===== config.mk =====
export PLATFORM = ihp-sg13g2
export DESIGN_NAME = spi_tx16
export DESIGN_NICKNAME = d
export VERILOG_FILES = /design/src/rtl/spi_tx16_pkg.sv /design/src/rtl/spi_tx16_phase_cnt.sv /design/src/rtl/spi_tx16.sv
export SDC_FILE = /design/constraint.sdc
export NUM_CORES = 1
export LEC_CHECK = 0
export BUFFER_PORTS_ARGS = -buffer_cell sg13g2_buf_2
export CAP_MARGIN = 30
export CORE_UTILIZATION = 40
export DETAILED_ROUTE_END_ITERATION = 12
export PLACE_DENSITY_LB_ADDON = 0.2
export SYNTH_ARGS = -nofsm -noshare
export SYNTH_HDL_FRONTEND = slang
export SYNTH_SLANG_ARGS = --single-unit

===== constraint.sdc =====
create_clock -name clk -period 1.7 [get_ports clk]
set_clock_uncertainty 0.1 [all_clocks]
set_input_delay 0.34 -clock clk [delete_from_list [all_inputs] [get_ports clk]]
set_output_delay 0.34 -clock clk [all_outputs]
set_load 0.05 [all_outputs]

===== src/rtl/spi_tx16_pkg.sv =====
// rtl/spi_tx16_pkg.sv - shared state encoding, frame size and default timing for spi_tx16
package spi_tx16_pkg;

  typedef enum logic [2:0] {
    IDLE,
    SETUP,
    SHIFT_LO,
    SHIFT_HI,
    HOLD,
    GAP
  } state_t;

  localparam int FRAME_BITS   = 16;
  localparam int DEF_CLK_DIV  = 4;
  localparam int DEF_CS_SETUP = 2;
  localparam int DEF_CS_HOLD  = 2;
  localparam int DEF_CS_IDLE  = 2;

  // Counters are loaded with (length - 1), so $clog2 of the longest length suffices.
  function automatic int cnt_width(input int a, input int b, input int c, input int d);
    int m;
    m = a;
    if (b > m) m = b;
    if (c > m) m = c;
    if (d > m) m = d;
    return (m > 1) ? $clog2(m) : 1;
  endfunction

endpackage


===== src/rtl/spi_tx16_phase_cnt.sv =====
// rtl/spi_tx16_phase_cnt.sv - loadable down-counter with terminal-count flag
module spi_tx16_phase_cnt #(
  parameter int W = 2
) (
  input  logic         clk,
  input  logic         reset,
  input  logic         load,
  input  logic [W-1:0] load_val,
  output logic         tc
);

  logic [W-1:0] cnt;

  always_ff @(posedge clk) begin
    if (reset) begin
      cnt <= '0;
    end else if (load) begin
      cnt <= load_val;
    end else if (cnt != '0) begin
      cnt <= cnt - W'(1);
    end
  end

  assign tc = (cnt == '0);

endmodule


===== src/rtl/spi_tx16.sv =====
// rtl/spi_tx16.sv - SPI master transmitter, one 16-bit MSB-first word per CS frame (mode 3)
// Define SPI_TX16_MISO_EN to add the full-duplex receive path (spi_miso, rx_data).
module spi_tx16
  import spi_tx16_pkg::*;
#(
  parameter int CLK_DIV  = DEF_CLK_DIV,
  parameter int CS_SETUP = DEF_CS_SETUP,
  parameter int CS_HOLD  = DEF_CS_HOLD,
  parameter int CS_IDLE  = DEF_CS_IDLE
) (
  input  logic                  clk,
  input  logic                  reset,
  input  logic                  tx_valid,
  output logic                  tx_ready,
  input  logic [FRAME_BITS-1:0] tx_data,
  output logic                  busy,
  output logic                  done,
  output logic                  spi_cs,
  output logic                  spi_clk,
  output logic                  spi_mosi
`ifdef SPI_TX16_MISO_EN
  ,
  input  logic                  spi_miso,
  output logic [FRAME_BITS-1:0] rx_data
`endif
);

  localparam int CNT_W = cnt_width(CLK_DIV, CS_SETUP, CS_HOLD, CS_IDLE);
  localparam int BIT_W = $clog2(FRAME_BITS);
  localparam logic [CNT_W-1:0] LD_SETUP = CNT_W'(CS_SETUP - 1);
  localparam logic [CNT_W-1:0] LD_HALF  = CNT_W'(CLK_DIV - 1);
  localparam logic [CNT_W-1:0] LD_HOLD  = CNT_W'(CS_HOLD - 1);
  localparam logic [CNT_W-1:0] LD_IDLE  = CNT_W'(CS_IDLE - 1);

  state_t                state, state_n;
  logic [FRAME_BITS-1:0] shift_q, shift_n;
  logic [BIT_W-1:0]      bit_cnt, bit_n;
  logic                  cs_n, sclk_n, mosi_n, done_n;
  logic                  ph_load;
  logic [CNT_W-1:0]      ph_val;
  logic                  ph_tc;

  spi_tx16_phase_cnt #(.W(CNT_W)) u_phase_cnt (
    .clk      (clk),
    .reset    (reset),
    .load     (ph_load),
    .load_val (ph_val),
    .tc       (ph_tc)
  );

  assign tx_ready = (state == IDLE) && !reset;
  assign busy     = !tx_ready && !reset;

  always_ff @(posedge clk) begin
    if (reset) begin
      state    <= IDLE;
      shift_q  <= '0;
      bit_cnt  <= '0;
      spi_cs   <= 1'b1;
      spi_clk  <= 1'b1;
      spi_mosi <= 1'b0;
      done     <= 1'b0;
    end else begin
      state    <= state_n;
      shift_q  <= shift_n;
      bit_cnt  <= bit_n;
      spi_cs   <= cs_n;
      spi_clk  <= sclk_n;
      spi_mosi <= mosi_n;
      done     <= done_n;
    end
  end

  always_comb begin
    state_n = state;
    shift_n = shift_q;
    bit_n   = bit_cnt;
    cs_n    = spi_cs;
    sclk_n  = spi_clk;
    mosi_n  = spi_mosi;
    done_n  = 1'b0;
    ph_load = 1'b0;
    ph_val  = '0;
    unique case (state)
      IDLE: begin
        if (tx_valid) begin
          shift_n = tx_data;
          bit_n   = BIT_W'(FRAME_BITS - 1);
          cs_n    = 1'b0;
          sclk_n  = 1'b1;
          mosi_n  = tx_data[FRAME_BITS-1];
          ph_load = 1'b1;
          ph_val  = LD_SETUP;
          state_n = SETUP;
        end
      end
      SETUP: begin
        if (ph_tc) begin
          sclk_n  = 1'b0;
          ph_load = 1'b1;
          ph_val  = LD_HALF;
          state_n = SHIFT_LO;
        end
      end
      SHIFT_LO: begin
        if (ph_tc) begin
          sclk_n  = 1'b1;
          ph_load = 1'b1;
          ph_val  = LD_HALF;
          state_n = SHIFT_HI;
        end
      end
      SHIFT_HI: begin
        if (ph_tc) begin
          ph_load = 1'b1;
          if (bit_cnt == '0) begin
            ph_val  = LD_HOLD;
            state_n = HOLD;
          end else begin
            // Rotate rather than shift so the next bit is always at [FRAME_BITS-2].
            shift_n = {shift_q[FRAME_BITS-2:0], shift_q[FRAME_BITS-1]};
            mosi_n  = shift_q[FRAME_BITS-2];
            bit_n   = bit_cnt - BIT_W'(1);
            sclk_n  = 1'b0;
            ph_val  = LD_HALF;
            state_n = SHIFT_LO;
          end
        end
      end
      HOLD: begin
        if (ph_tc) begin
          cs_n    = 1'b1;
          mosi_n  = 1'b0;
          done_n  = 1'b1;
          ph_load = 1'b1;
          ph_val  = LD_IDLE;
          state_n = GAP;
        end
      end
      GAP: begin
        if (ph_tc) state_n = IDLE;
      end
      default: state_n = IDLE;
    endcase
  end

`ifdef SPI_TX16_MISO_EN
  logic [FRAME_BITS-1:0] rx_shift;

  // Sample on the last LOW cycle, i.e. the edge that raises spi_clk.
  always_ff @(posedge clk) begin
    if (reset) begin
      rx_shift <= '0;
      rx_data  <= '0;
    end else begin
      if (state == SHIFT_LO && ph_tc) rx_shift <= {rx_shift[FRAME_BITS-2:0], spi_miso};
      if (state == HOLD && ph_tc)     rx_data  <= rx_shift;
    end
  end
`endif

endmodule


==> impl_metrics.toml, run 1 <==
[die]
start_util_pct = 41.8
taps = 0
die_x_um = 121
num_rows = 22
die-area_sq_mm = 0.0147
pin_count = 25
core_area_sq_mm = 0.00715
fp.dieH_um = 121

[drt]
num_vias = 1376
avgViaCountPerCell = 5.25
ant_nets = 0
finalWirelength_um = 4900
wl_per_cell_um = 18.7
drt_iter0_drc = 84
route.detailed.drc = 0
drt-pass1-iter-count = 4

[worst_setup_path]
max_stage_delay_ns = 0.24
critical_path.cell_chain = "buf_1 > nor3_1 > and2_1 > buf_2"
end_kind = "primary output"
path_max_fanout = 6
arrival_ns = 1.10
startpoint_type = "flip-flop"
r2r_end = "shift_q[9]"
worstSetupPathType = "reg -> out"
crit_slowest_cell = "nor3_1"
reg2reg_slack_ns = 0.28
r2r-start = "u_phase_cnt.cnt[0]"
r2r_cells = 7
critPathRequiredTime_ns = 1.26

[final_layout]
drive_above_1_share_pct = 15.6
n_antenna_cell = 0
final.fill_count = 428
final_net_count = 280
syn_to_final_growth_pct = 17.5
fin_cells = 262

[clock_network]
path_clk_slew_ns = 0.04
cts_setup_buffers = 0
cts_hold_buf = 0
cts_buffer_depth = 2
h-tree-depth = 3
cts-root-buf = "buf_4"
clock-sinks = 29
post_cts_resized = 0
insertion_delay_ns = 0.22
numCtsBuffers = 9
cts_tree = "done"

[synth]
yosysUniqueCellTypes = 29
syn-cell-area_sq_mm = 0.00299
yosys.area.top_type = "dfrbpq_1"
synth_top_area_share_pct = 47.6
seq_area_frac_synth_pct = 47.6
synth_area_per_cell_sq_um = 15.5
netlist_instances = 193
synth_area_leaders = "dfrbpq_1 (48%), a21oi_1 (8.5%), o21ai_1 (7.0%), nor2_1 (5.8%), nand2b_1 (5.8%)"
ys_ff_latch = 29
yosys_warnings = 1

[sta]
tightest_slew_ns = 0.267
finalHoldViolations = 0
period_needed_ns = 1.54
drv_fanout = 0
setup_viol = 0
rsz0062_at_grt = "false"
slew_headroom_pct = 89.4
layout_setup_ws_ns = 0.163
fin_crit_sh_pct = 90.4
setup_tns_ns = 0
fmax_mhz = 651
drv_slew = 0

[pwr]
total_power_uw = 1980
power_density_mw_per_mm2 = 563
leakagePower_uw = 0.241
vdd_ir_drop_max_mv = 2.88

[hold_path]
hold_class = "in -> reg"
min_from = "reset"
holdPathStages = 2
holdPathEnd = "done"

[placement]
dpl.cell_count = 250
dp_slack_ns = 0.294
gp_congestion = 0.472
dp_hpwl_um = 3620
port_buffers = 24

[global_route]
grt_pass1_wl_um = 8370
grt_max_degree = 9
gr-usage-all-layers_pct = 5.18
overflow = 0
antenna_found_initial = 0
grt_pass1_vias = 1497

[job]
maxCapViolations = 0

[run_status]
outcome = "finished, final reports clean"
[area by class of cell]
class                      instances  area [sq um]  area share, %
timing repair buffer              43           372           10.6
clock buffer                       9           131           3.72
tie                               29           210           6.00
clock inverter                     3          16.3          0.465
sequential                        29          1420           40.5
multi-input combinational        141          1320           37.5
inverter                           8          43.5           1.24
[power breakdown]
group          switching, uW  total [uW]  internal [uW]
logic                    260         456            196
registers               59.9        1150           1090
clock network            172         370            198
[worst max-delay path by stage]
stage / start / endpoint / slack, ns / depth (start not counted)
final: state[0] / tx_ready / 0.16 / 4
after global routing: state[0] / tx_ready / 0.09 / 4
after CTS: state[0] / tx_ready / 0.17 / 4
after detailed placement: u_phase_cnt.cnt[0] / shift_q[9] / 0.29 / 7
after global placement: u_phase_cnt.cnt[0] / shift_q[9] / 0.29 / 7
after floorplan: reset / busy / 0.29 / 3
[per-layer routing]
layer / vias to the layer above / routed length, um / track usage [%]
Metal2: 576 / 2740 / 13.2
Metal4: 0 / 88 / 0.226
Metal3: 19 / 2070 / 7.99
Metal1: 781 / - / -
Metal5: - / 0 / 0
[critical path, delay by kind of cell (launching register included)]
kind,cells,cell delay (ns)
buffers and inverters,2,0.28
DFF,1,0.21
and+or+nand+nor,2,0.39
[flip-flops by register name, summed over array words and instances (netlist names)]
register,count
bit_cnt,4
done,1
spi_mosi,1
u_phase_cnt.cnt,2
spi_cs,1
shift_q,16
spi_clk,1
state,3
[cell usage in the layout (no fill, tap or decap), types with 3 or more instances in the layout]
cell type	synthesis	final
a21oi_1	28	28
and2_1	3	3
buf_1	8	18
buf_2	0	24
buf_4	0	9
dfrbpq_1	29	29
inv_1	8	11
nand2_1	3	3
nand2b_1	19	19
nor2_1	24	24
nor2b_1	17	17
o21ai_1	23	23
tiehi	1	29
[per-stage QoR]
step / hold WS, ns / util (%) / instance area (sq um)
3_5_place_dp: 0.194 / 47.1 / 3360
4_1_cts: 0.162 / 49.1 / 3510
2_1_floorplan: 0.180 / - / 3190
6_report: 0.170 / 49.1 / 3510
5_1_grt: 0.155 / 49.1 / 3510
3_3_place_gp: 0.192 / 47.1 / 3360
[cell families (layout without fill, tap and decap cells)]
family | count (synthesis) | count (layout) | synth area share (%)
and+or+nand+nor | 81 | 81 | 24.4
AOI/OAI and AO/OA | 59 | 59 | 19.0
DFF | 29 | 29 | 47.6
buffers and inverters | 22 | 63 | 8.14
other | 1 | 29 | 0.243
muxes | 1 | 1 | 0.608
[Yosys cell counts (all sizes together)]
library cell  count
a21oi            30
dfrbpq           29
nor2             26
o21ai            23
nand2b           19
nor2b            17
buf              14
inv               8
nand2             4
and2              3
nor3              3
nor4              3
a21o              2
a221oi            2
a22oi             2
and3              1
and4              1
mux2              1
nand3             1
nand3b            1
nand4             1
or2               1
tiehi             1
Power figures use the tool's default switching activity.
==> run 2: changes to the inputs <==
--- a/config.mk
+++ b/config.mk
@@ -7,9 +7,10 @@
 export LEC_CHECK = 0
 export BUFFER_PORTS_ARGS = -buffer_cell sg13g2_buf_2
 export CAP_MARGIN = 30
-export CORE_UTILIZATION = 40
+export CORE_UTILIZATION = 57
 export DETAILED_ROUTE_END_ITERATION = 12
-export PLACE_DENSITY_LB_ADDON = 0.2
+export PLACE_DENSITY_LB_ADDON = 0.12
+export SLEW_MARGIN = 20
 export SYNTH_ARGS = -nofsm -noshare
 export SYNTH_HDL_FRONTEND = slang
 export SYNTH_SLANG_ARGS = --single-unit
==> run 2 against run 1 <==
- largest power group unchanged
- critical path type unchanged
- final area down 0.47%
- clock power down 2%
- final cell count unchanged
- routed wire length down 2.2%
- utilization up 22 points
- die area down 22%
- first-iteration DRC count up 40%
- non-clock buffer count unchanged
- combinational power down 0.9%
- worst hold slack better by 0.024 ns
- sequential power about the same
- global-route usage up 1.4 points
==> impl_metrics.toml, run 2 (synthesized netlist as in run 1, its figures left out) <==
[die]
taps = 0
start_util_pct = 61.0
die_x_um = 107
die-area_sq_mm = 0.0115
pin_count = 25
core_area_sq_mm = 0.00490
num_rows = 18
fp.dieH_um = 107

[worst_setup_path]
critPathRequiredTime_ns = 1.26
critical_path.cell_chain = "buf_1 > nor3_1 > and2_1 > buf_2"
startpoint_type = "flip-flop"
worstSetupPathType = "reg -> out"
end_kind = "primary output"
path_max_fanout = 8
max_stage_delay_ns = 0.24
crit_slowest_cell = "nor3_1"
r2r-start = "state[0]"
crit_family = "simple AND/OR/NAND/NOR gates"
arrival_ns = 1.08
critPathBufInv = 2
crit_path_start = "state[0]"

[clock_network]
h-tree-depth = 3
cts-root-buf = "buf_4"
cts_setup_buffers = 0
clock-sinks = 29
path_clk_slew_ns = 0.04
cts_hold_buf = 0
cts_tree = "done"
cts_buffer_depth = 2
insertion_delay_ns = 0.22
numCtsBuffers = 9
post_cts_resized = 0

[sta]
fmax_mhz = 659
layout_setup_ws_ns = 0.181
drv_fanout = 0
setup_viol = 0
setup_tns_ns = 0
drv_slew = 0
period_needed_ns = 1.52
fin_crit_sh_pct = 89.3
rsz0062_at_grt = "false"
finalHoldViolations = 0
holdWs_ns = 0.194
tightest_slew_ns = 0.287
slew_headroom_pct = 88.5

[pwr]
total_power_uw = 1960
switchingPower_uw = 484
power_density_mw_per_mm2 = 561
power_frac_seq_pct = 58.4
switching_share_pct = 24.7
leakagePower_uw = 0.102
p_int_uw = 1470
vdd_ir_drop_max_mv = 3.43
clkPwrFrac_pct = 18.5
combPwrFrac_pct = 23.1

[drt]
finalWirelength_um = 4790
ant_nets = 0
drt-pass1-iter-count = 4
avgViaCountPerCell = 5.43
drt_iter0_drc = 118
route.detailed.drc = 0
wl_per_cell_um = 18.3
num_vias = 1422

[final_layout]
syn_to_final_growth_pct = 17.0
final_net_count = 280
n_antenna_cell = 0
drive_above_1_share_pct = 15.3
final_cell_mix = "dfrbpq_1 (29), tiehi (29), a21oi_1 (28)"
largest_reg_flops = 16
final.fill_count = 251
top_register = "shift_q"
top_regs = "shift_q: 16 flops, bit_cnt: 4 flops, state: 3 flops"

[job]
maxCapViolations = 0

[hold_path]
hold_class = "in -> reg"
min_from = "reset"

[placement]
port_buffers = 24
dp_slack_ns = 0.334
gp_congestion = 0.487
dp_hpwl_um = 3780

[global_route]
antenna_found_initial = 0
grt_pass1_wl_um = 8110
grt_max_degree = 9
overflow = 0
gr-usage-all-layers_pct = 6.53
grt_pass1_vias = 1442

[run_status]
outcome = "finished, final reports clean"
run 2: cell count changes in the layout (fill, tap and decap cells not counted):
cell and change:
buf_8 -1, buf_1 +1
run 2: final cells by class:
class	instances	area (sq um)	share of cell area [%]
multi-input cells	141	1320	37.7
repair buffers	43	356	10.2
tie cells	29	210	6.03
inverters	8	43.5	1.25
flip-flops and latches	29	1420	40.7
clock inverters	3	16.3	0.468
clock buffers	9	131	3.74
run 2: power by group through the flow:
stage	clock network (uW)	registers, uW	logic (uW)
after floorplan	0	1170	370
final	362	1140	452
after global routing	404	1160	500
after global placement	0	1150	433
after CTS	377	1140	449
after detailed placement	0	1150	447
run 2: per-stage QoR:
| step | area (sq um) | std cells | utilization (%) |
|---|---|---|---|
| CTS | 3490 | 262 | 71.3 |
| detailed placement | 3350 | 250 | 68.3 |
| global route | 3490 | 262 | 71.3 |
| global placement | 3350 | 250 | 68.3 |
| finish | 3490 | 262 | 71.3 |
| floorplan | 3190 | 221 | - |
run 2: path summary, 6_finish.rpt:
path / end / slack (ns) / cells after the start
setup / recovery: tx_ready / 0.18 / 4
setup reg to reg: shift_q[7] / 0.30 / 8
hold reg to reg: shift_q[14] / 0.20 / 2
hold / removal: u_phase_cnt.cnt[0] / 0.19 / 2
run 2: worst register-to-register path, stage by stage, from the launching register on:
cell and delay, ns:
dfrbpq_1 0.18, buf_1 0.14, nor2_2 0.16, nand2_2 0.13, a21oi_2 0.15, buf_1 0.15, buf_1 0.13, a21oi_1 0.08
nor2b_1 0.08
run 2: layer usage:
layer / wire length (um) / GRT usage [%]
Metal3: 1980 / 9.73
Metal2: 2730 / 17.3
Metal4: 78 / 0
Metal5: 0 / 0
==> run 3: changes to the inputs <==
--- a/config.mk
+++ b/config.mk
@@ -7,7 +7,7 @@
 export LEC_CHECK = 0
 export BUFFER_PORTS_ARGS = -buffer_cell sg13g2_buf_2
 export CAP_MARGIN = 30
-export CORE_UTILIZATION = 57
+export CORE_UTILIZATION = 35
 export DETAILED_ROUTE_END_ITERATION = 12
 export PLACE_DENSITY_LB_ADDON = 0.12
 export SLEW_MARGIN = 20
==> run 3 against run 2 <==
- critical path depth unchanged
- sequential share of layout area unchanged
- routed wire length is 5.0% higher
- first-iteration DRC count shrank 17%
- largest power group unchanged
- final cell count unchanged
- non-clock buffer count unchanged
- via count is 4.7% lower
- worst hold slack better by 0.0049 ns
==> impl_metrics.toml, run 3 (synthesized netlist as in run 1, its figures left out) <==
[run_status]
outcome = "finished, final reports clean"

[sta]
drv_slew = 0
period_needed_ns = 1.46
fmax_mhz = 687
drv_fanout = 0
finalHoldViolations = 0
setup_tns_ns = 0
tightest_slew_ns = 0.290
slew_headroom_pct = 88.5
fin_crit_sh_pct = 85.6
setup_viol = 0
rsz0062_at_grt = "false"

[global_route]
grt_max_degree = 9
gr-usage-all-layers_pct = 4.79
grt_pass1_vias = 1457
grt_pass1_wl_um = 8340
overflow = 0
antenna_found_initial = 0

[clock_network]
cts_setup_buffers = 0
cts-root-buf = "buf_4"
cts_hold_buf = 0
clock-sinks = 29
numCtsBuffers = 9
cts_tree = "done"
cts_buffer_depth = 2
h-tree-depth = 3
path_clk_slew_ns = 0.04
insertion_delay_ns = 0.22
post_cts_resized = 0

[placement]
dpl_cell_area_sq_mm = 0.00335
gp_congestion = 0.467
port_buffers = 24
dp_hpwl_um = 3790

[drt]
avgViaCountPerCell = 5.17
finalWirelength_um = 5030
route.detailed.drc = 0
num_vias = 1355
wl_per_cell_um = 19.2
drt-pass1-iter-count = 4
ant_nets = 0
drt_iter0_drc = 98

[final_layout]
syn_to_final_growth_pct = 17.0
n_antenna_cell = 0
top_regs = "shift_q: 16 flops, bit_cnt: 4 flops, state: 3 flops"
final_area_sq_mm = 0.00349
top_register = "shift_q"
final_cell_mix = "dfrbpq_1 (29), tiehi (29), a21oi_1 (28)"
final_net_count = 280
largest_reg_flops = 16
drive_above_1_share_pct = 15.3

[worst_setup_path]
end_kind = "primary output"
arrival_ns = 1.02
worstSetupPathType = "reg -> out"
crit_path_start = "state[0]"
critPathRequiredTime_ns = 1.26
r2r-start = "u_phase_cnt.cnt[0]"
path_max_fanout = 7
startpoint_type = "flip-flop"

[die]
pin_count = 25
die-area_sq_mm = 0.0162
core_area_sq_mm = 0.00832
num_rows = 24
fp.dieH_um = 127
taps = 0
start_util_pct = 35.9
die_x_um = 127

[hold_path]
min_from = "spi_clk"
hold_class = "reg -> reg"

[pwr]
power_density_mw_per_mm2 = 562
leakagePower_uw = 0.309
vdd_ir_drop_max_mv = 2.16

[job]
maxCapViolations = 0
==> run 3: routing by layer <==
metal	track usage, %	routed length, um	share of wire [%]	vias up
Metal1	-	-	-	782
Metal2	11.2	2620	52	566
Metal3	8.27	2370	47	7
Metal4	0	34	0.68	0
Metal5	0	0	0	-
==> run 3: area by class of cell <==
type | instances | area (sq um)
Clock inverter | 3 | 16.3
Fill cell | 552 | 4820
Tie cell | 29 | 210
Inverter | 8 | 43.5
Multi-Input combinational cell | 141 | 1320
Timing Repair Buffer | 43 | 356
Sequential cell | 29 | 1420
Clock buffer | 9 | 131
==> run 3: final timing paths <==
| check | endpoint | slack, ns | cells after the start |
|---|---|---|---|
| worst max-delay path | tx_ready | 0.24 | 4 |
| worst min-delay path | spi_clk | 0.20 | 2 |
| worst min register to register | spi_clk | 0.20 | 2 |
| worst max register to register | shift_q[15] | 0.40 | 6 |
==> run 3: power by group <==
group / internal (uW) / switching (uW) / total [uW]
Clock: 198 / 175 / 374
Sequential: 1090 / 54.9 / 1140
Combinational: 188 / 258 / 446
Total: 1480 / 488 / 1960
==> run 3: through the flow <==
| step | power [uW] | hold WS (ns) | utilization, % | instances | worst slack (ns) |
|---|---|---|---|---|---|
| floorplan | 1540 | 0.180 | - | 221 | 0.293 |
| global placement | 1600 | 0.193 | 40.2 | 250 | 0.403 |
| detailed placement | 1600 | 0.195 | 40.2 | 250 | 0.402 |
| CTS | 1980 | 0.205 | 42.0 | 262 | 0.231 |
| global route | 2080 | 0.206 | 42.0 | 262 | 0.0996 |
| finish | 1960 | 0.199 | 42.0 | 262 | 0.244 |
==> run 3: worst max-delay path, stage by stage, from the launching register on <==
cell and delay, ns:
dfrbpq_1 0.19, buf_1 0.13, nor3_1 0.20, and2_1 0.13, buf_2 0.14
